File: config.mk
export PLATFORM = ihp-sg13g2
export DESIGN_NAME = delay_analog
export DESIGN_NICKNAME = d
export VERILOG_FILES = /design/src/rtl/delay_analog.sv
export SDC_FILE = /design/constraint.sdc
export NUM_CORES = 1
export LEC_CHECK = 0
export ABC_AREA = 1
export BUFFER_PORTS_ARGS = -buffer_cell sg13g2_buf_2
export CAP_MARGIN = 20
export CORE_UTILIZATION = 50
export CTS_CLUSTER_DIAMETER = 60
export DETAILED_ROUTE_END_ITERATION = 8
export PLACE_DENSITY = 0.74
export REMOVE_ABC_BUFFERS = 1
export SYNTH_ARGS = -nofsm -noshare
export SYNTH_HDL_FRONTEND = slang
export SYNTH_SLANG_ARGS = --single-unit
File: constraint.sdc
create_clock -name clk -period 1.1 [get_ports clk]
set_input_delay 0.055 -clock clk [delete_from_list [all_inputs] [get_ports clk]]
set_output_delay 0.055 -clock clk [all_outputs]
set_load 0.05 [all_outputs]
File: src/rtl/delay_analog.sv
// Programmable-delay history buffer for fixed-point analog samples: stores one sample per cke step
// and registers the sample from `delay` steps earlier. Optional macro: DELAY_ANALOG_HOLD_OLDEST_EN.
module delay_analog #(
    parameter int  depth   = 4,
    parameter real init    = 0.0,
    parameter int  in_w    = 16,
    parameter int  in_exp  = -8,
    parameter int  out_w   = 18,
    parameter int  out_exp = -10,
    localparam int DW      = $clog2(depth + 1)
) (
    input  logic                    clk,
    input  logic                    rst,
    input  logic                    cke,
    input  logic signed [in_w-1:0]  in,
    input  logic        [DW-1:0]    delay,
    output logic signed [out_w-1:0] out,
    output logic                    valid
);

    localparam int PW = (depth > 1) ? $clog2(depth) : 1;
    localparam int AW = DW + 1;
    localparam int SH = in_exp - out_exp;
    localparam int XW = in_w + ((SH > 0) ? SH : 0) + out_w;
    localparam logic [DW-1:0] DEPTH_D = DW'(depth);
    localparam logic signed [out_w-1:0] INIT_FX = out_w'($rtoi(init * (2.0 ** (-out_exp))));

    logic signed [out_w-1:0] mem [depth];
    logic [PW-1:0]           wr_ptr;
    logic [DW-1:0]           count;
    logic [DW-1:0]           d;
    logic signed [XW-1:0]    in_ext;
    logic signed [XW-1:0]    in_shift;
    logic signed [out_w-1:0] in_aligned;
    logic signed [out_w-1:0] nxt_out;
    logic                    nxt_valid;

    // Re-scale the input LSB weight (2^in_exp) to the storage/output weight (2^out_exp).
    assign in_ext = XW'(in);
    generate
        if (SH >= 0) begin : g_left
            assign in_shift = in_ext <<< SH;
        end else begin : g_right
            assign in_shift = in_ext >>> (-SH);
        end
    endgenerate
    assign in_aligned = in_shift[out_w-1:0];

    // Index of the entry written `lag` steps ago, wrapping explicitly for non-power-of-2 depth.
    function automatic logic [PW-1:0] lag_idx(input logic [PW-1:0] ptr, input logic [DW-1:0] lag);
        logic [AW-1:0] p;
        logic [AW-1:0] l;
        p = AW'(ptr);
        l = AW'(lag);
        if (p >= l) return PW'(p - l);
        else        return PW'(p + AW'(depth) - l);
    endfunction

    always_comb begin
        d         = (delay > DEPTH_D) ? DEPTH_D : delay;
        nxt_out   = INIT_FX;
        nxt_valid = 1'b0;
        if (d == '0) begin
            nxt_out   = in_aligned;
            nxt_valid = 1'b1;
        end else if (d <= count) begin
            nxt_out   = mem[lag_idx(wr_ptr, d)];
            nxt_valid = 1'b1;
        end
`ifdef DELAY_ANALOG_HOLD_OLDEST_EN
        else if (count != '0) begin
            nxt_out = mem[lag_idx(wr_ptr, count)];
        end
`else
`endif
    end

    // Memory has no reset so it can map onto RAM; count masks stale entries instead.
    always_ff @(posedge clk) begin
        if (cke && !rst) mem[wr_ptr] <= in_aligned;
    end

    always_ff @(posedge clk or posedge rst) begin
        if (rst) begin
            out    <= INIT_FX;
            valid  <= 1'b0;
            wr_ptr <= '0;
            count  <= '0;
        end else if (cke) begin
            out    <= nxt_out;
            valid  <= nxt_valid;
            wr_ptr <= (wr_ptr == PW'(depth - 1)) ? '0 : wr_ptr + 1'b1;
            count  <= (count == DEPTH_D) ? count : count + 1'b1;
        end
    end

endmodule
-- Word level (Yosys, flattened, before mapping)
Memory sizes are Yosys's and may differ from the RTL's.
Cells that the tools add are included.
- add/sub/neg operators: 5
- order comparisons: 3
- reduce and logical (&&, ||, !) cells: 4
- bitwise gates (word level): 1
- equal/unequal tests: 2
- multiplexer cells: 11
- operators with widths (kind ; number):
    18-bit two-way mux ; 2
    2-bit two-way mux ; 4
    2-bit by 1-bit adder with 2-bit output (second input constant) ; 2
    1-bit two-way mux ; 4
    2-bit subtractor ; 2
    3-bit by 1-bit adder with 3-bit output (second input constant) ; 1
    3-bit == test (second input constant) ; 1
    2-bit by 3-bit >= comparator with 1-bit output ; 1
    3-bit > comparator (second input constant) ; 1
    3-bit <= comparator ; 1
    3-bit zero test ; 1
    3-bit two-way mux ; 1
    2-bit == test (second input constant) ; 1
    2-bit AND reduction ; 1
    1-bit logical AND ; 1
    1-bit zero test ; 1
    1-bit NOT ; 1
- logic and storage cells: 31
- flip-flop bits (word level): 24
- input bits: 22
- output and inout port bits: 19
- memories kept: 1
- memory bits (writable): 64
- memories (memory ; depth ; bits a word ; read ports ; clocked after Yosys merged registers in ; write ports ; line ; RTL):
    mem ; 4 ; 16 ; 1 ; 0 ; 1 ; 28 ; logic signed [out_w-1:0] mem [depth];

-- Logic depth before layout (Yosys ltp)
Gate-level depths: netlist of the first run.
An unclocked memory read counts as a cell.
- depth in word-level cells: 9
- depth in mapped cells: 11
- depth with buffers taken out: 10

-- Worst setup path after synthesis of the first run
OpenSTA, ideal clock, no wires.
- kind: register to register
- from: register count[1]
- to: register out[10]
- buffers on the path: 1
- clock period less this slack: 0.991 ns
- library setup time: 0.124 ns
- data required time: 0.976 ns
- arrival: 0.868 ns
- path slack: 0.109 ns
- stages on the path, launching flop included: 8
- path through: dfrbpq_1 -> inv_1 -> o21ai_1 -> a21o_1 -> nor2b_2 -> buf_2 -> nand3_1 -> a21oi_1
- cells in the longest elaborated chain, start to end: 3
- ends and longest elaborated chain (what ; line ; RTL):
    from (decl) ; 30 ; logic [DW-1:0] count;
    from (signal assigned) ; 93 ; count <= (count == DEPTH_D) ? count : count + 1'b1;
    3-bit <= comparator ; 66 ; end else if (d <= count) begin
    18-bit two-way mux ; 66 ;
    18-bit two-way mux ; 63 ; if (d == '0) begin
    to (signal assigned) ; 90 ; out <= nxt_out;
    to (decl) ; 17 ; output logic signed [out_w-1:0] out,
No other way between the ends.
A chain may end at the register's enable or synchronous reset.

-- Worst setup path in the final report of the first run
- from: register wr_ptr[0]
- to: register out[11]
- cells in the longest elaborated chain, start to end: 8
- elaborated cells on any way between the ends: 10
- those cells by class: add/sub (3); order compare (1); mux (5); memory (1)
- ends and longest elaborated chain (what ; line ; RTL):
    from (decl) ; 29 ; logic [PW-1:0] wr_ptr;
    from (signal assigned) ; 92 ; wr_ptr <= (wr_ptr == PW'(depth - 1)) ? '0 : wr_ptr + 1'b1;
    2-bit by 1-bit adder with 2-bit output ; 56 ; else return PW'(p + AW'(depth) - l);
    2-bit subtractor ; 56 ;
    2-bit two-way mux * ; 55 ; if (p >= l) return PW'(p - l);
    2-bit two-way mux * ; 66 ;
    2-bit two-way mux * ; 63 ;
    memory read 4 x 16 bit * ; n/a ;
    18-bit two-way mux * ; 66 ;
    18-bit two-way mux * ; 63 ;
Mark *: on every way between the ends. The rest lies on a longest branch, timed or not. The select of a mux whose other input is x is not followed.

==> metrics.md, run 1 <==
| Metric | Value |
|---|---|
| Drt pass-1 iters | 4 |
| Most used DFF post-synth | dfrbpq_1 |
| Start of the worst register-to-register path | wr_ptr[0] |
| GRT Overall Usage | 8.40% |
| Distinct cell type count after synthesis | 25 |
| Final Hold Violating Endpoints | 0 |
| Wl on Metal2 | 7590 um |
| Largest net degree at the start of global routing | 17 |
| Reg2Reg Depth | 9 |
| Hold Crit Start | delay[0] |
| Startpoint Class | register |
| Fmax achieved | 886 MHz |
| CTS root buffer | buf_4 |
| Sequential cell fraction of total power | between 50% and 60% |
| FF-to-FF setup slack | -0.03 ns |
| Die ar. | 24700 um2 |
| Failing checks | fanout limit, setup timing |
| GP Congestion | 0.471 |
| Share of layout cells above drive strength 1 | 16.8% |
| Max-fanout violation count | 1 |
| Number of vias per cell | 5.66 |
| First-pass GRT wire length | 23300 um |
| CTS Buf Count | 17 |
| Hold depth | 4 |
| # DRC | 0 |
| Routed wl Metal3 | 6610 um |
| Min Tclk post-route | between 1 and 1.5 ns |
| Yosys warning count | 1 |
| Core footprint | 14200 um2 |
| Initial antenna violation count | 0 |
| Setup Skew | 0.00416 ns |
| Initial DRC Count | 239 |
| Slew HR | 88.8% |
| Inserted Diodes | 0 |
| H-Tree Depth | 4 |
| Post-Syn Area per Cell | 15.8 um2 |
| Clk sinks | 86 |
| Top cell type's share of synthesized area | 56.6% |
| # Max-Cap Violations | 0 |
| Wire length per cell | 22.5 um |
| Pre-CTS setup slack | -0.0974 ns |
| Synth area leaders | dfrbpq_1 (57%), nand3_1 (10%), nand2_1 (10%), o21ai_1 (8.0%), a21oi_1 (4.3%) |
| Switching Fraction | ~28% |
| Routed vias | 3699 |
| Worst IR drop on VDD | 0.0309 V |
| Die Y | about 160 um |
| CTS tree | done |
| Sw power | 3440 uW |
| DRT antenna net count | 0 |
| Die X | 157 um |
| Static Leak | 0.355 uW |
| Non-Filler Instances | approximately 650 |
| IO Pins | 41 |
| Final #Nets | about 670 |
| DR WL Metal4 | 457 um |
| Pint | 9000 uW |
| Worst-Skew Late Latency | 0.34 ns |
| Largest area contributor in the netlist | dfrbpq_1 |
| Arr. time, crit path | between 1 and 1.5 ns |
| Placed Cells | 603 |
| Maximum clock insertion buffer count | 2 |
| WHS Endpoint | out[2] |
| Register area share after synthesis | 56.6% |
| Kind of critical path | reg -> reg |
| Most frequent cells after synthesis | nand2_1 (103), dfrbpq_1 (86), nand3_1 (84) |
| Status | complete, but fails checks |
| HP Class | in -> reg |
| Least-Margin Pin Slew | 0.281 ns |
| PD cells | 1300 nW/um2 |
| Final WL | 14700 um |
| Clock Pin Slew Worst Setup and Hold Paths | 0.04 ns |
| Synth Instances | 471 |
| Count leader, synth | nand2_1 |
| Req. time, crit path | 1.32 ns |
| GRT overflow | 0 |
| RSZ-0062 raised after global routing | yes |
| Setup crit end kind | register |
| Vias in the first global route | 3715 |
| Tightest hold margin | between 0.02 and 0.03 ns |
| Slew Viols, Final | 0 |
| Setup violators final | 3 |
| Worst R2R End | out[11] |
| Final period utilization | 103% |
| Combinational share of power | 29.9% |
| Flops & latches, synth | 86 |
| IO Port Bufs | 38 |
| Clock power frac | 15.5% |
| Initial core utilization | 52.3% |
| Area of the mapped netlist | 7450 um2 |
| P&R area growth vs syn | 28.3% |
| Hpwl dp | 11000 um |
| Post-route setup slack | -0.0292 ns |
| Maximum fanout along the worst path | 6 |
| Tap cells | 0 |
| Row Count | 31 |
==> how the worst max path moves through the flow <==
stage                    from      end  slack [ns]  cells after the start
floorplan           wr_ptr[0]  out[10]       -0.69                      7
global placement     delay[2]  out[16]     -0.0003                     11
detailed placement   delay[2]  out[12]        -0.1                     11
CTS                 wr_ptr[1]   out[9]      -0.002                      8
global route        wr_ptr[0]  out[10]       -0.07                      9
finish              wr_ptr[0]  out[11]       -0.03                      9
==> critical path, stage by stage, from the launching register on <==
cell and delay, ns:
dfrbpq_2 0.19, nor2_2 0.09, nand3_1 0.17, nand2_2 0.09, buf_8 0.10, buf_8 0.08
nand2_1 0.04, nand3_1 0.05, nand3_1 0.11, a21oi_1 0.08
==> metal layers <==
layer / track usage, % / part of all wire (%) / vias to the layer above
Metal1: - / - / 1943
Metal3: 13.8 / 45 / 95
Metal4: 0 / 3.1 / 7
Metal5: 0 / 0.29 / -
Metal2: 20.5 / 52 / 1654
==> through the flow <==
stage / setup TNS [ns] / util (%) / power (uW) / instance area, um2
floorplan: -21.62 / - / 8780 / 7600
global placement: -0.000277 / 60.1 / 9950 / 8560
detailed placement: -1.07 / 60.1 / 10100 / 8560
CTS: -0.00476 / 66.3 / 12300 / 9430
global route: -0.805 / 67.1 / 13100 / 9550
finish: -0.0564 / 67.1 / 12400 / 9550
==> sequential cells by signal, indices dropped and copies added, names as in the netlist <==
register	flops
wr_ptr	2
count	3
out	16
mem	64
valid	1
==> logic make-up (layout without fill, tap and decap cells) <==
kind of cell	Yosys count	in the layout	share of synthesized area, %
buf+inv	59	178	6.09
xor+xnor	3	3	0.585
simple gates	218	218	23.8
other cells	2	66	0.195
compound gates	102	102	12.5
flops	86	86	56.6
mux	1	1	0.244
==> layout by cell type, fill, tap and decap left out, drive strengths merged <==
master	Yosys	routed
dfrbpq	86	86
buf	35	127
tiehi	1	64
dlygate4sd3	0	17
nand2	106	106
inv	24	34
nand3b	1	1
a21oi	35	35
a21o	1	1
nor2	22	22
nor3	2	2
mux2	1	1
nand3	84	84
o21ai	66	66
xor2	3	3
nor2b	3	3
tielo	1	2
==> final cells by class <==
type                       instances  area, um2
fill                             694       4680
sequential                        86       4220
multi-input combinational        324       2800
timing repair buffer             127       1470
tie                               66        479
clock buffer                      17        392
inverter                          24        140
clock inverter                    10       54.4
==> power by group through the flow <==
stage,registers (uW),logic [uW],clock network [uW]
after floorplan,7060,1710,0
after global placement,6760,3190,0
after detailed placement,6800,3300,0
after CTS,6770,3570,1970
after global routing,6900,4080,2090
final,6790,3720,1930
==> repair_timing <==
item / in CTS / in global routing
hold buffers: 17 / 0
endpoints found under the hold margin: 80 / 0
gates resized for setup: 15 / 23
setup buffers: 6 / 3
cloned: 0 / 0
pin swaps: 3 / 18
setup endpoints to repair: 15 / 35
Note: power is estimated with default switching activity, not from simulation.
==> inputs of run 2 (changes only) <==
--- a/config.mk
+++ b/config.mk
@@ -5,7 +5,6 @@
 export SDC_FILE = /design/constraint.sdc
 export NUM_CORES = 1
 export LEC_CHECK = 0
-export ABC_AREA = 1
 export BUFFER_PORTS_ARGS = -buffer_cell sg13g2_buf_2
 export CAP_MARGIN = 20
 export CORE_UTILIZATION = 50
==> run 2 against run 1 <==
The run still ends with fanout limit, setup timing unresolved. Global-route usage decreased by 1.7 points. Fmax increased by 2.1%. Register-to-register slack improved by 0.02 ns. Routed wire length decreased by 22%. Clock skew about the same. Worst setup slack improved by 0.023 ns. Sequential share of layout area increased by 2.6 points. Via count decreased by 30%. Synthesized area decreased by 2.8%. Clock power about the same. First-iteration DRC count decreased by 55%.
==> metrics.md, run 2 <==
| Metric | Value |
|---|---|
| Final #Nets | 474 (was 668) |
| Reg area | 4220 um2 (about the same) |
| Area of the mapped netlist | 7240 um2 (was 7450 um2) |
| Least-Margin Pin Slew | 0.217 ns (was 0.281 ns) |
| Die X | 155 um (was 157 um) |
| Post-route setup slack | -0.00631 ns (was -0.0292 ns) |
| Failing checks | fanout limit, setup timing (unchanged) |
| Status | complete, but fails checks (unchanged) |
| Startpoint Class | register (unchanged) |
| Fmax achieved | 904 MHz (was 886 MHz) |
| P&R area growth vs syn | 24.5% (was 28.3%) |
| Final WL | 11400 um (was 14700 um) |
| Worst-Skew Late Latency | 0.34 ns (about the same) |
| Most frequent cells after synthesis | dfrbpq_1 (86), mux2_1 (65), a21oi_1 (34) (was nand2_1 (103), dfrbpq_1 (86), nand3_1 (84)) |
| CP endpoint | out[16] (was out[11]) |
| PD cells | 1360 nW/um2 (was 1300 nW/um2) |
| Req. time, crit path | 1.32 ns (about the same) |
| Die Y | 155 um (was 157 um) |
| Vias in the first global route | 2786 (was 3715) |
| Setup violators final | 7 (was 3) |
| # DRC | 0 (unchanged) |
| Post-Syn Area per Cell | 24.9 um2 (was 15.8 um2) |
| Filler Cell Count | 655 (was 694) |
| Min Tclk post-route | 1.11 ns (was 1.13 ns) |
| Inserted Diodes | 0 (unchanged) |
| Synth Instances | 291 (was 471) |
| Core footprint | 14100 um2 (was 14200 um2) |
| DRT antenna net count | 0 (unchanged) |
| Arr. time, crit path | 1.33 ns (was 1.35 ns) |
| Most common cell after layout, fill and taps aside | dfrbpq_1 (was nand2_1) |
| Largest area contributor in the netlist | dfrbpq_1 (unchanged) |
| Clk sinks | 86 (unchanged) |
| Top cell type's share of synthesized area | 58.2% (was 56.6%) |
| Start of the worst register-to-register path | wr_ptr[0] (unchanged) |
| Setup crit end kind | register (unchanged) |
| Critical path launch point | wr_ptr[0] (unchanged) |
| Final setup TNS | -0.0195 ns (was -0.0564 ns) |
| Initial DRC Count | 108 (was 239) |
| Static Leak | 0.384 uW (was 0.355 uW) |
| Largest regs | mem (64), out (16), count (3) (unchanged) |
| WP depth | 6 (was 9) |
| Initial core utilization | 51.5% (was 52.3%) |
| RSZ-0062 raised after global routing | yes (unchanged) |
| Initial antenna violation count | 0 (unchanged) |
| Area of the multi-input gates | 2650 um2 (was 2800 um2) |
| IO Pins | 41 (unchanged) |
| Synth area leaders | dfrbpq_1 (58%), mux2_1 (16%), mux4_1 (8.4%), a21oi_1 (4.3%), a21o_1 (3.0%) (was dfrbpq_1 (57%), nand3_1 (10%), nand2_1 (10%), o21ai_1 (8.0%), a21oi_1 (4.3%)) |
| CTS root buffer | buf_4 (unchanged) |
| Slew HR | 91.3% (was 88.8%) |
| Reg2Reg Depth | 6 (was 9) |
| Die ar. | 24100 um2 (was 24700 um2) |
| Row Count | 31 (unchanged) |
| Hpwl dp | 8570 um (was 11000 um) |
| Routed vias | 2596 (was 3699) |
| Fin area | 9010 um2 (was 9550 um2) |
| Area after DPL | 8190 um2 (was 8560 um2) |
| CTS Buf Count | 17 (unchanged) |
| Slew Viols, Final | 0 (unchanged) |
| Pre-CTS setup slack | -0.0373 ns (was -0.0974 ns) |
| Count leader, synth | dfrbpq_1 (was nand2_1) |
| Distinct cell type count after synthesis | 27 (was 25) |
| Tap cells | 0 (unchanged) |
| Drt pass-1 iters | 4 (unchanged) |
| Largest net degree at the start of global routing | 17 (unchanged) |
| Register area share after synthesis | 58.2% (was 56.6%) |
| GRT Overall Usage | 6.68% (was 8.40%) |
| # Max-Cap Violations | 0 (unchanged) |
| Slowest-stage cell, CP | dfrbpq_2 (unchanged) |
| Max reg flops | 64 (unchanged) |
| Buf+Inv Stages, Crit Path | 1 (was 2) |
| Crit path largest cell delay | 0.19 ns (about the same) |
| Most flop-heavy register | mem (unchanged) |
| Final period utilization | 101% (was 103%) |
| IO Port Bufs | 38 (unchanged) |
| First-pass GRT wire length | 18100 um (was 23300 um) |
| GRT overflow | 0 (unchanged) |
| Wire length per cell | 24.9 um (was 22.5 um) |
| Most used DFF post-synth | dfrbpq_1 (unchanged) |
| Yosys warning count | 1 (unchanged) |
| Worst IR drop on VDD | 0.0262 V (was 0.0309 V) |
| Share of layout cells above drive strength 1 | 17.6% (was 16.8%) |
| Top delay family on crit path | multiplexers (was simple AND/OR/NAND/NOR gates) |
| Clock Pin Slew Worst Setup and Hold Paths | 0.03 ns (was 0.04 ns) |
| FF-to-FF setup slack | -0.006 ns (was -0.03 ns) |
| Flops & latches, synth | 86 (unchanged) |
| Max-fanout violation count | 1 (unchanged) |
| GP Congestion | 0.470 (was 0.471) |
| Setup Skew | 0.00384 ns (was 0.00416 ns) |
| Kind of critical path | reg -> reg (unchanged) |
| Final Hold Violating Endpoints | 0 (unchanged) |
| Worst R2R End | out[16] (was out[11]) |
| Maximum fanout along the worst path | 5 (was 6) |
| H-Tree Depth | 4 (unchanged) |
| Number of vias per cell | 5.64 (was 5.66) |
| Most frequent cells in the layout | dfrbpq_1 (84), mux2_1 (65), tiehi (64), buf_2 (44), a21oi_1 (34) (was nand2_1 (95), nand3_1 (84), dfrbpq_1 (83), o21ai_1 (66), tiehi (64)) |
| HP Class | in -> reg (unchanged) |
| Maximum clock insertion buffer count | 2 (unchanged) |
| Critical Path, Cell by Cell | nor2b_2, mux2_1, xnor2_1, buf_2, mux4_1, a21o_1 (was nor2_2, nand3_1, nand2_2, buf_8, buf_8, nand2_1, nand3_1, nand3_1, a21oi_1) |
| CTS tree | done (unchanged) |
-- run 2: cell families after synthesis --
logic type,Yosys count,synth area share (%)
flops,86,58.2
mux,81,24.7
compound gates,56,7.87
buf+inv,39,5.09
simple gates,21,2.73
xor+xnor,6,1.20
other cells,2,0.201
-- run 2: worst min-delay path: cells and delay by family --
family / cells / cell delay, ns
AO/OA/AOI/OAI: 3 / 0.16
buffers and inverters: 1 / 0.09
-- run 2: how the worst min path moves through the flow --
stage                     startpoint         to  slack (ns)  cells past startpoint
after global routing        delay[2]      valid        0.03                      4
after CTS                   delay[2]      valid       0.006                      4
final                       delay[2]      valid        0.01                      4
after detailed placement         cke  wr_ptr[0]        0.27                      2
after global placement           cke  wr_ptr[0]        0.27                      2
after floorplan                  cke  wr_ptr[0]        0.13                      1
-- run 2: metal layers --
metal | routed length [um] | GRT usage (%)
Metal2 | 5980 | 16.1
Metal3 | 5260 | 11.1
Metal4 | 194 | 0
Metal5 | 0 | 0
-- run 2: power breakdown --
part | internal (uW) | total (uW) | switching (uW)
clock network | 1120 | 1930 | 804
registers | 6260 | 6790 | 528
logic | 2110 | 3510 | 1410
total | 9490 | 12200 | 2740
-- run 2: through the flow --
step                instances  utilization [%]  power, uW  hold WS, ns
CTS                       455             63.4      12200      0.00600
floorplan                 337                -       9320        0.128
detailed placement        411             58.3      10200        0.272
finish                    460             64.1      12200       0.0116
global placement          411             58.3      10100        0.268
global route              460             64.1      12800       0.0318
-- run 2: what timing repair did --
item | CTS | global route
resized for setup | 1 | 10
setup buffers | 0 | 5
endpoints found under the setup margin | 4 | 38
hold buffers | 17 | 0
endpoints found under the hold margin | 68 | 0
pin swaps | 0 | 11
-- run 2: final cells by class --
cell class                      count  area share, %
Multi-Input combinational cell    164           29.4
Clock buffer                       17           4.35
Clock inverter                     10          0.604
Tie cell                           66           5.32
Inverter                           21           1.29
Timing Repair Buffer               96           12.3
Sequential cell                    86           46.8
==> inputs of run 3 (changes only) <==
--- a/config.mk
+++ b/config.mk
@@ -7,11 +7,13 @@
 export LEC_CHECK = 0
 export BUFFER_PORTS_ARGS = -buffer_cell sg13g2_buf_2
 export CAP_MARGIN = 20
+export CORE_ASPECT_RATIO = 0.7
 export CORE_UTILIZATION = 50
 export CTS_CLUSTER_DIAMETER = 60
 export DETAILED_ROUTE_END_ITERATION = 8
 export PLACE_DENSITY = 0.74
 export REMOVE_ABC_BUFFERS = 1
+export SKIP_LAST_GASP = 1
 export SYNTH_ARGS = -nofsm -noshare
 export SYNTH_HDL_FRONTEND = slang
 export SYNTH_SLANG_ARGS = --single-unit
==> run 3 against run 2 <==
The flow still finishes with violations (fanout limit, setup timing). Critical endpoint unchanged. Cell area is 4.1% higher. Global-route usage up 0.53 points. Worst hold slack better by 0.057 ns.
==> metrics.md, run 3 (same netlist as run 2, synthesis figures left out) <==
| Metric | Value |
|---|---|
| Status | complete, but fails checks (unchanged) |
| Failing checks | fanout limit, setup timing (unchanged) |
| Die ar. | 24300 um2 (was 24100 um2) |
| Largest regs | mem (64), out (16), count (3) (unchanged) |
| Filler Cell Count | 627 (was 655) |
| Most flop-heavy register | mem (unchanged) |
| GRT Overall Usage | 7.21% (was 6.68%) |
| Static Leak | 0.374 uW (was 0.384 uW) |
| Most frequent cells in the layout | dfrbpq_1 (85), mux2_1 (65), tiehi (64), buf_2 (48), a21oi_1 (34) (was dfrbpq_1 (84), mux2_1 (65), tiehi (64), buf_2 (44), a21oi_1 (34)) |
| Setup violators final | 3 (was 7) |
| Initial core utilization | 51.3% (was 51.5%) |
| WHS Endpoint | valid (unchanged) |
| Clock Pin Slew Worst Setup and Hold Paths | 0.03 ns (about the same) |
| IO Pins | 41 (unchanged) |
| Setup crit end kind | register (unchanged) |
| Worst-Skew Late Latency | 0.29 ns (was 0.34 ns) |
| Kind of critical path | reg -> reg (unchanged) |
| Maximum fanout along the worst path | 7 (was 5) |
| Row Count | 26 (was 31) |
| Tap cells | 0 (unchanged) |
| Min Tclk post-route | 1.12 ns (was 1.11 ns) |
| Arr. time, crit path | 1.29 ns (was 1.33 ns) |
| # DRC | 0 (unchanged) |
| PD cells | 1450 nW/um2 (was 1360 nW/um2) |
| Drt pass-1 iters | 4 (unchanged) |
| Final setup TNS | -0.0267 ns (was -0.0195 ns) |
| Inserted Diodes | 0 (unchanged) |
| Wire length per cell | 26.6 um (was 24.9 um) |
| H-Tree Depth | 4 (unchanged) |
| IO Port Bufs | 38 (unchanged) |
| P&R area growth vs syn | 29.6% (was 24.5%) |
| Critical Path, Cell by Cell | nor2b_2, mux2_1, xnor2_1, buf_2, buf_8, mux4_1, a21o_1 (was nor2b_2, mux2_1, xnor2_1, buf_2, mux4_1, a21o_1) |
| Number of vias per cell | 5.54 (was 5.64) |
| Die Y | 136 um (was 155 um) |
| Crit path largest cell delay | 0.20 ns (was 0.19 ns) |
| Clk sinks | 86 (unchanged) |
| Initial antenna violation count | 0 (unchanged) |
| Max-fanout violation count | 1 (unchanged) |
| CTS Buf Count | 17 (unchanged) |
| DRT antenna net count | 0 (unchanged) |
| Tightest hold margin | 0.0683 ns (was 0.0116 ns) |
| Final Hold Violating Endpoints | 0 (unchanged) |
| Startpoint Class | register (unchanged) |
| Final WL | 12400 um (was 11400 um) |
| Hpwl dp | 9200 um (was 8570 um) |
| Routed vias | 2574 (was 2596) |
| Setup Skew | 0.00512 ns (was 0.00384 ns) |
| Worst IR drop on VDD | 0.0127 V (was 0.0262 V) |
| Most common cell after layout, fill and taps aside | dfrbpq_1 (unchanged) |
| Area after DPL | 8200 um2 (was 8190 um2) |
| Least-Margin Pin Slew | 0.259 ns (was 0.217 ns) |
| Maximum clock insertion buffer count | 2 (unchanged) |
| Slew HR | 89.7% (was 91.3%) |
| Vias in the first global route | 2804 (was 2786) |
| Die X | 179 um (was 155 um) |
| Hold depth | 4 (unchanged) |
| Core footprint | 14100 um2 (about the same) |
| Share of layout cells above drive strength 1 | 16.8% (was 17.6%) |
| Hold Crit Start | delay[2] (unchanged) |
| Fmax achieved | 894 MHz (was 904 MHz) |
| GP Congestion | 0.460 (was 0.470) |
| Initial DRC Count | 146 (was 108) |
| Req. time, crit path | 1.27 ns (was 1.32 ns) |
| # Max-Cap Violations | 0 (unchanged) |
| Slew Viols, Final | 0 (unchanged) |
| FF-to-FF setup slack | -0.02 ns (was -0.006 ns) |
| Final #Nets | 479 (was 474) |
| HP Class | in -> reg (unchanged) |
| Largest net degree at the start of global routing | 17 (unchanged) |
| Max reg flops | 64 (unchanged) |
| Start of the worst register-to-register path | wr_ptr[0] (unchanged) |
| CTS tree | done (unchanged) |
| Pre-CTS setup slack | -0.0209 ns (was -0.0373 ns) |
| First-pass GRT wire length | 19200 um (was 18100 um) |
| CTS root buffer | buf_8 (was buf_4) |
| Worst R2R End | out[16] (unchanged) |
| Post-route setup slack | -0.0183 ns (was -0.00631 ns) |
| Slowest-stage cell, CP | dfrbpq_2 (unchanged) |
| Reg2Reg Depth | 7 (was 6) |
| Final period utilization | 102% (was 101%) |
| RSZ-0062 raised after global routing | yes (unchanged) |
| Overall power | 13600 uW (was 12200 uW) |
| GRT overflow | 0 (unchanged) |
| Fin area | 9380 um2 (was 9010 um2) |
==> run 3: changes by cell type in the layout (fill, tap and decap cells not counted), sizes merged <==
| cell | before | now |
|---|---|---|
| buf | 96 | 100 |
| dlygate4sd3 | 17 | 18 |
==> run 3: how the worst max path moves through the flow <==
stage / startpoint / to / slack (ns) / cells after the start
2_1_floorplan: wr_ptr[0] / out[10] / -0.79 / 3
3_3_place_gp: wr_ptr[0] / out[2] / 0.01 / 6
3_5_place_dp: wr_ptr[0] / out[10] / -0.02 / 6
4_1_cts: wr_ptr[0] / out[16] / -0.02 / 6
5_1_grt: wr_ptr[0] / out[16] / -0.07 / 7
6_report: wr_ptr[0] / out[16] / -0.02 / 7
==> run 3: report_power, final <==
part           switching (uW)  internal, uW
sequential                534          6270
combinational            1470          2130
clock                     996          2200
total                    3000         10600
==> run 3: area by class of cell <==
type	instances	area, um2	share of cell area (%)
Timing Repair Buffer	101	1130	12.0
Tie cell	66	479	5.10
Sequential cell	86	4210	44.9
Inverter	21	116	1.24
Multi-Input combinational cell	164	2640	28.2
Clock inverter	10	54.4	0.580
Clock buffer	17	749	7.99
==> run 3: routing by layer <==
metal	up-vias	wire length [um]	GRT usage, %
Metal5	-	0	0
Metal4	0	138	0.190
Metal3	26	5420	11.2
Metal2	1150	6820	18.2
Metal1	1398	-	-
==> run 3: worst max-delay path, delay by kind of cell (launching register included) <==
| kind | cells | cell delay [ns] |
|---|---|---|
| XOR/XNOR | 1 | 0.10 |
| flip-flops | 1 | 0.20 |
| multiplexers | 2 | 0.30 |
| buffers and inverters | 2 | 0.23 |
| AND/OR/NAND/NOR | 1 | 0.05 |
| AO/OA/AOI/OAI | 1 | 0.13 |
==> run 3: timing repair <==
item,in CTS,in global routing
setup buffers,0,4
hold endpoints to repair,63,0
endpoints found under the setup margin,17,30
resized for setup,2,7
pin swaps,0,8
cloned,0,0
hold buffers,18,0
==> run 3: through the flow <==
| step | std cells | util, % |
|---|---|---|
| after floorplan | 337 | - |
| after global placement | 416 | 58.1 |
| after detailed placement | 416 | 58.1 |
| after CTS | 461 | 66.0 |
| after global routing | 465 | 66.5 |
| final | 465 | 66.5 |
